==> src/rtl/uart_tx_frame_pkg.sv <==
// Shared UART definitions: FSM state encoding, line levels and parity codes.
// Used by both the transmit frame generator and the receive-side parity checker.
package uart_tx_frame_pkg;

  typedef enum logic [2:0] {
    IDLE   = 3'd0,
    START  = 3'd1,
    DATA   = 3'd2,
    PARITY = 3'd3,
    STOP   = 3'd4
  } uart_state_e;

  localparam logic LINE_IDLE = 1'b1;
  localparam logic START_BIT = 1'b0;
  localparam logic STOP_BIT  = 1'b1;

  localparam logic PAR_EVEN = 1'b0;
  localparam logic PAR_ODD  = 1'b1;

  // Turns the XOR-reduce of the data into the parity bit for the selected type.
  function automatic logic parity_bit(input logic data_xor, input logic par_typ);
    return (par_typ == PAR_ODD) ? ~data_xor : data_xor;
  endfunction

endpackage

==> src/rtl/uart_tx_serializer.sv <==
// Data-bit shift register and bit counter for the UART transmitter.
// serial_bit is the data bit to be driven on the line after the next clock edge.
module uart_tx_serializer #(
  parameter int DATA_LENGTH = 8
) (
  input  logic                   CLK_tx,
  input  logic                   RST_tx,
  input  logic                   load,
  input  logic                   shift,
  input  logic [DATA_LENGTH-1:0] data,
  output logic                   serial_bit,
  output logic                   done
);

  localparam int CW = $clog2(DATA_LENGTH);
  localparam logic [CW-1:0] LAST = CW'(DATA_LENGTH - 1);

  // Holds the data bits not yet on the line; bit 0 is placed on the line
  // directly from the load value, so only the upper bits are stored.
  logic [DATA_LENGTH-2:0] shreg_q;
  logic [CW-1:0]          cnt_q;

  // NOTE: sequential state is written with non-blocking assignments so every
  // flop samples the pre-edge values, independent of statement order.
  always_ff @(posedge CLK_tx) begin
    if (RST_tx) begin
      shreg_q <= '0;
      cnt_q   <= '0;
    end else if (load) begin
      shreg_q <= data[DATA_LENGTH-1:1];
      cnt_q   <= '0;
    end else if (shift) begin
      shreg_q <= {1'b0, shreg_q[DATA_LENGTH-2:1]};
      if (cnt_q != LAST) begin
        cnt_q <= cnt_q + CW'(1);
      end
    end
  end

  // cnt_q equals the index of the data bit currently on the line.
  assign done       = (cnt_q == LAST);
  assign serial_bit = load ? data[0] : shreg_q[0];

endmodule

==> src/rtl/uart_tx_frame.sv <==
// UART transmitter: serialises one start/data/parity/stop frame per request,
// one bit per baud-rate clock, with back-to-back frames accepted during STOP.
module uart_tx_frame
  import uart_tx_frame_pkg::*;
#(
  parameter int DATA_LENGTH = 8
) (
  input  logic                   CLK_tx,
  input  logic                   RST_tx,
  input  logic [DATA_LENGTH-1:0] P_DATA_tx,
  input  logic                   DATA_VALID_tx,
  input  logic                   PAR_EN_tx,
  input  logic                   PAR_TYP_tx,
  output logic                   TX_OUT_tx,
  output logic                   busy_tx
);

  uart_state_e            state_q, state_d;
  logic [DATA_LENGTH-1:0] data_q;
  logic                   par_en_q;
  logic                   par_typ_q;
  logic                   tx_q, tx_d;
  logic                   busy_q;

  logic accept;
  logic ser_load, ser_shift, ser_bit, ser_done;

  assign accept    = DATA_VALID_tx && ((state_q == IDLE) || (state_q == STOP));
  assign ser_load  = (state_q == START);
  assign ser_shift = (state_q == DATA) && !ser_done;

  uart_tx_serializer #(
    .DATA_LENGTH(DATA_LENGTH)
  ) u_serializer (
    .CLK_tx    (CLK_tx),
    .RST_tx    (RST_tx),
    .load      (ser_load),
    .shift     (ser_shift),
    .data      (data_q),
    .serial_bit(ser_bit),
    .done      (ser_done)
  );

  // NOTE: every output of a combinational block gets a default before the
  // case statement, so no path leaves it unassigned and no latch is inferred.
  always_comb begin
    state_d = state_q;
    unique case (state_q)
      IDLE:    if (accept) state_d = START;
      START:   state_d = DATA;
      DATA:    if (ser_done) state_d = par_en_q ? PARITY : STOP;
      PARITY:  state_d = STOP;
      STOP:    state_d = accept ? START : IDLE;
      default: state_d = IDLE;
    endcase
  end

  // The line level is chosen from the next state and registered, so the pin
  // comes straight from a flop and never glitches.
  always_comb begin
    tx_d = LINE_IDLE;
    unique case (state_d)
      IDLE:    tx_d = LINE_IDLE;
      START:   tx_d = START_BIT;
      DATA:    tx_d = ser_bit;
      PARITY:  tx_d = parity_bit(^data_q, par_typ_q);
      STOP:    tx_d = STOP_BIT;
      default: tx_d = LINE_IDLE;
    endcase
  end

  always_ff @(posedge CLK_tx) begin
    if (RST_tx) begin
      state_q   <= IDLE;
      tx_q      <= LINE_IDLE;
      busy_q    <= 1'b0;
      data_q    <= '0;
      par_en_q  <= 1'b0;
      par_typ_q <= 1'b0;
    end else begin
      state_q <= state_d;
      tx_q    <= tx_d;
      busy_q  <= (state_d != IDLE);
      if (accept) begin
        data_q    <= P_DATA_tx;
        par_en_q  <= PAR_EN_tx;
        par_typ_q <= PAR_TYP_tx;
      end
    end
  end

  assign TX_OUT_tx = tx_q;
  assign busy_tx   = busy_q;

endmodule

==> config.mk <==
export PLATFORM = asap7
export DESIGN_NAME = uart_tx_frame
export DESIGN_NICKNAME = d
export VERILOG_FILES = /design/src/rtl/uart_tx_frame_pkg.sv /design/src/rtl/uart_tx_serializer.sv /design/src/rtl/uart_tx_frame.sv
export SDC_FILE = /design/constraint.sdc
export NUM_CORES = 1
export LEC_CHECK = 0
export BUFFER_PORTS_ARGS = -buffer_cell BUFx4_ASAP7_75t_R
export CORE_AREA = 1.2 1.2 8 6.6
export CORNER = TC
export DETAILED_ROUTE_END_ITERATION = 12
export DIE_AREA = 0 0 9.2 7.8
export GPL_TIMING_DRIVEN = 0
export PLACE_DENSITY = 0.75
export SLEW_MARGIN = 20
export SYNTH_ARGS = -nofsm -noshare
export SYNTH_HDL_FRONTEND = slang
export SYNTH_SLANG_ARGS = --single-unit
==> constraint.sdc <==
# times in ps, capacitances in fF
create_clock -name CLK_tx -period 240 [get_ports CLK_tx]
set_input_delay 48 -clock CLK_tx [delete_from_list [all_inputs] [get_ports CLK_tx]]
set_output_delay 48 -clock CLK_tx [all_outputs]
set_load 0.5 [all_outputs]
# == After elaboration in Yosys (flattened, before gate mapping) ==
# Cells that the tools add are included.
# totals
regBits,25
inputBits,13
out_inout_bits,2
# op_classes
n_eq_ne,9
n_mux,10
add_sub_neg,1
n_bitwise,1
n_reduce_logical,10
# op_table
operator,n
$pmux W3 S5,1
$mux W7,2
$eq A3 B2 Y1 const B,4
$mux W3,3
$reduce_xor A8 Y1,1
$eq A3 B1 Y1 const B,2
$eq A3 B3 Y1 const B,2
$add A3 B1 Y3 const B,1
$logic_not A3 Y1,1
$mux W1,3
$ne A3 B3 Y1 const B,1
$pmux W1 S3,1
$reduce_bool A3 Y1,1
$logic_and A1 B1 Y1,2
$reduce_and A2 Y1,1
$reduce_bool A2 Y1,1
$reduce_or A2 Y1,1
$logic_not A1 Y1,1
$logic_or A1 B1 Y1,1
$not A1 Y1,1

# == Depth between registers and ports, before layout ==
# Gate-level depths: netlist of the first run.
# depth
depth_word,7
depth_mapped,7

# == Cells and area by module ==
# From an unflattened synthesis of the first run, not the netlist that was laid out.
# hier_totals
cells_unflattened,139
area_unflattened_um2,17.875
# modules_own_cells
mod,cells_each,seq_area_each_um2,instances,area_each_um2
uart_tx_frame,82,4.374,1,10.745
uart_tx_serializer,57,2.916,1,7.130

# == Worst setup path before layout of the first run ==
# Ideal clock, no wire load.
# synth_timing
path_kind,flip-flop to flip-flop
start,register u_serializer.cnt_q[0]
end,register u_serializer.cnt_q[2]
arrival_ps,228.6
path_slack_ps,-10.2
setup_time_ps,21.6
period_less_slack_ps,250.2
path_stages_with_launch,7
path_cell_list,DFFHQNx1 > NOR3x1 > OR4x1 > BUFx6f > BUFx12f > OR3x1 > AOI211x1
# synth_via
elab_chain_len,4
word_cells_on_any_way,6
# synth_lines
item,line,rtl
start: declaration,uart_tx_serializer.sv:21,logic [CW-1:0] cnt_q;
start signal: assignment,uart_tx_serializer.sv:35,cnt_q <= cnt_q + CW'(1);
$eq A3 B3 Y1,uart_tx_serializer.sv:41,assign done = (cnt_q == LAST);
$logic_not A1 Y1,uart_tx_frame.sv:30,assign ser_shift = (state_q == DATA) && !ser_done;
$logic_and A1 B1 Y1,uart_tx_frame.sv:30,
$reduce_and A2 Y1 (no source line),-,
# Parallel ways exist; a longest one is shown, timed or not.
# A chain may end at the register's enable or synchronous reset.

# == Final worst setup path of the first run ==
# layout_timing
start,register u_serializer.cnt_q[2]
end,register u_serializer.shreg_q[1]
# layout_via
elab_chain_len,4
# layout_lines
item,line,rtl
$eq A3 B3 Y1,uart_tx_serializer.sv:41,
$logic_not A1 Y1,uart_tx_frame.sv:30,
$logic_and A1 B1 Y1,uart_tx_frame.sv:30,
$reduce_bool A2 Y1 (no source line),-,
end signal: assignment,uart_tx_serializer.sv:30,shreg_q <= data[DATA_LENGTH-1:1];
end signal: assignment,uart_tx_serializer.sv:33,"shreg_q <= {1'b0, shreg_q[DATA_LENGTH-2:1]};"
end: declaration,uart_tx_serializer.sv:20,logic [DATA_LENGTH-2:0] shreg_q;
# No other way between the ends.

==> results of run 1 <==
==> final cells by class <==
| cell class | instances | area (sq um) |
|---|---|---|
| well taps | 38 | 1.11 |
| clock buffers | 4 | 0.423 |
| repair buffers | 20 | 2.03 |
| inverters | 14 | 0.642 |
| plain buffers | 7 | 0.802 |
| flip-flops and latches | 25 | 7.29 |
| fillers | 194 | 13.6 |
| multi-input cells | 81 | 8.75 |
==> cells in the mapped netlist <==
library cell,instances
XNOR2x2,7
OR4x1,1
INVx1,14
OAI21x1,1
XOR2x2,1
NAND2x1,15
BUFx6f,1
AND4x2,1
AOI211x1,2
BUFx12f,1
DFFHQNx1,25
AND2x2,1
BUFx2,6
NOR3x1,1
OAI22x1,1
OA211x2,17
AO21x1,2
AND3x1,3
OR2x2,2
OA21x2,10
AND5x1,1
AND4x1,1
OR3x1,5
NOR2x1,9
==> power breakdown <==
group | switching [mW] | internal, mW
registers | 0.00905 | 0.136
logic | 0.0276 | 0.0478
clock network | 0.0383 | 0.0304
total | 0.0750 | 0.214
==> timing repair <==
action / in CTS / in global routing
gates cloned: 0 / 1
endpoints found under the setup margin: 16 / 6
hold buffers: 0 / 0
setup buffers: 4 / 2
resized for setup: 5 / 2
pin swaps: 1 / 7
hold endpoints to repair: 0 / 0
==> logic make-up (layout without fill, tap and decap cells) <==
| family | after synthesis | count (layout) |
|---|---|---|
| simple gates | 40 | 40 |
| compound gates | 33 | 33 |
| flops | 25 | 25 |
| buf+inv | 22 | 45 |
| xor+xnor | 8 | 8 |
==> registers in the layout, summed over array words and instances, names as in the netlist <==
name and cells:
par_en_q 1, par_typ_q 1, data_q 8, busy_tx 1
u_serializer.shreg_q 7, TX_OUT_tx 1, state_q 3, u_serializer.cnt_q 3
==> worst max-delay path: stages (launching register included) <==
cell and delay (ps):
DFFHQNx1 66, NOR3x1 24, OR4x1 42, BUFx6f 25, BUFx6f 19, NAND2x1 8, OA211x2 27, OA21x2 20
==> through the flow <==
| stage | instances | hold WS [ps] |
|---|---|---|
| final | 189 | 9.51 |
| after global routing | 189 | 6.83 |
| after CTS | 186 | 9.16 |
| after detailed placement | 179 | 64.2 |
| after global placement | 179 | 62.8 |
| after floorplan | 128 | 60.5 |
==> final timing paths <==
path	slack, ps	cells past startpoint	end
worst max-delay path	-0.3	7	u_serializer.shreg_q[1]
worst min-delay path	10	2	u_serializer.cnt_q[2]
worst min register to register	78	2	u_serializer.cnt_q[2]
worst max register to register	-0.3	7	u_serializer.shreg_q[1]
==> metal layers <==
metal  share of wire, %  global-route usage (%)
M6                    0                       0
M5                  2.8                    1.47
M4                  7.8                    1.83
M7                    0                       0
M2                   43                    11.1
M3                   46                    9.16
==> results by group, run 1 <==
Status
  • Status: finished, violations left
  • Failing checks: negative setup slack

Detailed routing
  • Post-Route WL: 281 microns
  • ANT nets after route: 0
  • Vias/cell: 6.03
  • DRC: 0
  • Initial drt markers: 26
  • M3 wire len: 128 microns
  • M4 Wirelength: 22 microns
  • Wl on M2: 121 microns
  • Routed vias: 1140
  • Drt wl/cell: 1.49 microns
  • DR pass1 iterations: 2

Timing
  • Endpoints failing setup: 1
  • Max Slew Vio Count: 0
  • Tmin final: 240 ps
  • Clock Skew: 5.44 ps
  • FMAX: 4160 MHz
  • Fin crit share: 100%
  • Relative slew margins: 83.1%
  • PnR worst setup slack: -0.258 ps
  • Least-Margin Pin Slew: 53.9 ps
  • Hold Vio Cnt, Final: 0
  • RSZ-0062 raised after global routing: yes
  • Setup TNS: -0.258 ps

Critical path
  • Critical path required time: 286 ps
  • Reg-to-reg critical path startpoint: u_serializer.cnt_q[2]
  • Worst setup SP type: flop
  • CP Max Fanout: 8
  • Crit path launch: u_serializer.cnt_q[2]
  • Critical Path AT: 286 ps
  • Worst setup EP type: flop
  • Crit Path Class: reg -> reg

Floorplan
  • Row cnt: 19
  • Die area: 71.8 sq um
  • Io pins: 15
  • Core footprint: 34.6 sq um
  • Initial Util: 50.5%
  • Width of the die: 9.20 microns
  • Die Ht: 7.80 microns

Yosys
  • Area contributors post-synth: DFFHQNx1 (42%), OA211x2 (11%), NAND2x1 (7.5%)
  • Yosys top cell by area: DFFHQNx1
  • Register bit total from synthesis: 25
  • Register area share after synthesis: 41.7%
  • Complex-gate fraction of the synthesized area: 21.7%
  • Synth Instances: 128
  • Xor/xnor share of the synthesized area: 7.34%
  • YS warnings: 1
  • Adder-Cell Fraction of Synth Area: 0%
  • Syn Area/Cell: 0.137 sq um
  • Cell area after synthesis: 17.5 sq um
  • Largest family of logic cells by synthesized area: compound AO/OA/AOI/OAI gates
  • Syn_nets: 141
  • Top-area cell type share of the netlist area: 41.7%
  • Simple-Gate Fraction of Synth Area: 20.9%
  • Library cells used by synthesis: 24

Cells and area
  • Final Instance Area: 21.0 sq um
  • Layout Nets: 165
  • Commonest non-fill, non-tap cell in the layout: DFFHQNx1
  • Proportion of layout cells with a drive suffix above 1: 48.3%
  • Most frequent cells in the layout: DFFHQNx1 (25), OA211x2 (17), NAND2x1 (15)
  • Area grow syn2layout: 20.4%
  • Util after Layout: 60.8%
  • ANT cells: 0

CTS
  • CTS clk-pin slew, worst paths: 45 ps
  • Root buffer cell: BUFx2
  • H-tree level count: 1
  • Clock sinks: 25
  • Num CTS Buffers: 3
  • Clock network latency to the later pin of the worst-skew pair: 51 ps
  • Clock tree buffer depth: 2
  • CTS tree: done

Job
  • Max-cap violations: 0

Placed design
  • Port Buf Inserts: 13
  • Placer congestion estimate: 0.475
  • Worst Setup Slack post-DPL: -19.6 ps
  • Placed inst area: 19.9 sq um
  • Detailed placement HPWL: 207 microns

GRT
  • Total GRT Usage: 4.83%
  • Grt ovf: 0
  • Largest net degree at the start of global routing: 20
  • Vias in the first global route: 1107
  • First-pass GRT wire length: 457 microns

Power and ir drop
  • Total Power: 289 uW
  • Leakage Power: 19.0 nW
  • Pwr Density: 13700 mW/mm^2
  • Peak supply drop: 0.00308 V

Min path
  • HP Class: in -> reg
  • Hold path start: RST_tx
(Power assumes the default switching activity.)
==> run 2: changes to the inputs <==
CAP_MARGIN = 25   (was not set)
clock period = 220 ps   (was 240 ps; I/O delays follow)
==> results by group, run 2 (synthesis gave the netlist of run 1 again) <==
Power and ir drop
  • Pwr Density: 14700 mW/mm^2 (was 13700 mW/mm^2)
  • Register share of total power: 49.1% (was 50.1%)
  • Net Sw Frac: 25.7% (was 25.9%)
  • Leakage Power: 20.3 nW (was 19.0 nW)
  • Clock share of power: 23.1% (was 23.8%)
  • Psw: 82.1 uW (was 75.0 uW)
  • Combinational power share: 27.8% (was 26.1%)
  • Peak supply drop: 0.00386 V (was 0.00308 V)
  • Int Pwr: 238 uW (was 214 uW)

CTS
  • Clock tree buffer depth: 2 (unchanged)
  • Root buffer cell: BUFx2 (unchanged)
  • H-tree level count: 1 (unchanged)
  • Clock network latency to the later pin of the worst-skew pair: 51 ps (about the same)
  • CTS tree: done (unchanged)
  • CTS clk-pin slew, worst paths: 44 ps (was 45 ps)
  • Num CTS Buffers: 3 (unchanged)
  • Clock sinks: 25 (unchanged)
  • CTS Hold Bufs: 0 (unchanged)

GRT
  • Vias in the first global route: 1170 (was 1107)
  • First-pass GRT wire length: 491 microns (was 457 microns)
  • Largest net degree at the start of global routing: 20 (unchanged)
  • Total GRT Usage: 5.16% (was 4.83%)
  • Grt ovf: 0 (unchanged)

Critical path
  • Worst R2R Setup Slack: -14 ps (was -0.3 ps)
  • Reg-to-reg critical path startpoint: state_q[1] (was u_serializer.cnt_q[2])
  • Critical path required time: 260 ps (was 286 ps)
  • Crit path launch: state_q[1] (was u_serializer.cnt_q[2])
  • CP Max Fanout: 8 (unchanged)
  • Critical Path AT: 274 ps (was 286 ps)
  • Worst setup EP type: flop (unchanged)
  • Crit Path Class: reg -> reg (unchanged)
  • Worst setup SP type: flop (unchanged)

Status
  • Failing checks: negative setup slack (unchanged)
  • Status: finished, violations left (unchanged)

Detailed routing
  • Wl on M2: 119 microns (was 121 microns)
  • M3 wire len: 127 microns (was 128 microns)
  • M4 Wirelength: 28 microns (was 22 microns)
  • Vias/cell: 6.04 (was 6.03)
  • DRC: 0 (unchanged)
  • Drt wl/cell: 1.45 microns (was 1.49 microns)
  • DR pass1 iterations: 2 (unchanged)
  • Initial drt markers: 47 (was 26)
  • ANT nets after route: 0 (unchanged)
  • Routed vias: 1190 (was 1140)
  • Post-Route WL: 285 microns (was 281 microns)

Floorplan
  • Core footprint: 34.6 sq um (unchanged)
  • Io pins: 15 (unchanged)
  • Row cnt: 19 (unchanged)
  • Width of the die: 9.20 microns (unchanged)
  • Die area: 71.8 sq um (unchanged)
  • Initial Util: 50.5% (unchanged)
  • Die Ht: 7.80 microns (unchanged)

Timing
  • Tmin final: 234 ps (was 240 ps)
  • Max Slew Vio Count: 0 (unchanged)
  • FMAX: 4270 MHz (was 4160 MHz)
  • Hold Vio Cnt, Final: 0 (unchanged)
  • Fin crit share: 106% (was 100%)
  • PnR worst setup slack: -14.1 ps (was -0.258 ps)
  • RSZ-0062 raised after global routing: yes (unchanged)
  • Relative slew margins: 86.4% (was 83.1%)
  • Endpoints failing setup: 9 (was 1)
  • Least-Margin Pin Slew: 43.5 ps (was 53.9 ps)
  • Clock Skew: 5.23 ps (was 5.44 ps)
  • Hold WS: 7.31 ps (was 9.51 ps)

Min path
  • HP Class: in -> reg (unchanged)
  • Hold path start: RST_tx (unchanged)

Cells and area
  • Top flop regs: data_q x8, u_serializer.shreg_q x7 (unchanged)
  • ANT cells: 0 (unchanged)
  • Area grow syn2layout: 24.6% (was 20.4%)
  • Util after Layout: 62.9% (was 60.8%)
  • Top reg by flops: data_q (unchanged)
  • Proportion of layout cells with a drive suffix above 1: 50.3% (was 48.3%)
  • Most frequent cells in the layout: DFFHQNx1 (25), OA211x2 (17), NAND2x1 (15) (unchanged)
  • Layout Nets: 173 (was 165)
  • Max reg flops: 8 (unchanged)
  • Commonest non-fill, non-tap cell in the layout: DFFHQNx1 (unchanged)
  • Final Instance Area: 21.8 sq um (was 21.0 sq um)

Placed design
  • Port Buf Inserts: 13 (unchanged)
  • Placed inst area: 20.0 sq um (was 19.9 sq um)
  • Detailed placement HPWL: 205 microns (was 207 microns)
  • Placer congestion estimate: 0.477 (was 0.475)

Job
  • Max-cap violations: 0 (unchanged)
## run 2: changes by cell type in the layout (fill, tap and decap cells not counted)
| cell | change |
|---|---|
| AND2x2 | -1 |
| AND2x4 | +1 |
| BUFx3 | +7 |
| BUFx4f | +1 |
| BUFx5 | +1 |
| BUFx6f | -1 |
| INVx1 | +1 |
| INVx2 | -1 |
## run 2: metrics by stage
step	power, mW	setup TNS, ps	setup WS, ps	std cells
after global placement	0.244	-327	-36.7	179
after CTS	0.319	-89.4	-16.0	195
after global routing	0.330	-151	-24.1	197
after floorplan	0.231	-157	-24.0	128
after detailed placement	0.245	-387	-38.3	179
final	0.320	-75.0	-14.1	197
## run 2: power by group through the flow
stage / logic, mW / registers (mW) / clock network [mW]
after floorplan: 0.0681 / 0.163 / 0
after global placement: 0.0797 / 0.164 / 0
after detailed placement: 0.0805 / 0.164 / 0
after CTS: 0.0875 / 0.157 / 0.0744
after global routing: 0.0933 / 0.158 / 0.0784
final: 0.0889 / 0.157 / 0.0737
## run 2: worst max-delay path: stages, from the launching register on
cell and delay (ps):
DFFHQNx1 64, BUFx3 25, OR4x1 40, BUFx6f 25
BUFx12f 20, OR3x1 32, AOI211x1 16
## run 2: final cells by class
class                      instances  area [sq um]
buffer                             7         0.860
clock buffer                       4         0.423
fill                             174          12.8
inverter                          14         0.627
multi-input combinational         81          8.81
sequential                        25          7.29
tap                               38          1.11
timing repair buffer              28          2.67
## run 2: metal layers
metal / share of wire (%) / GRT usage [%]
M2: 42 / 11.8
M3: 45 / 9.98
M4: 9.8 / 1.83
M5: 3.2 / 1.53
M6: 0 / 0
M7: 0 / 0
## run 2: final timing paths
path                            to  depth (start not counted)
min          u_serializer.cnt_q[2]                          2
max reg2reg  u_serializer.cnt_q[2]                          6
min reg2reg  u_serializer.cnt_q[2]                          2
max          u_serializer.cnt_q[2]                          6
## run 2: timing repair
| item | 4_1_cts | 5_1_grt |
|---|---|---|
| pin swaps | 2 | 8 |
| setup buffers | 12 | 3 |
| setup endpoints to repair | 21 | 20 |
| cloned | 1 | 0 |
| resized for setup | 2 | 5 |
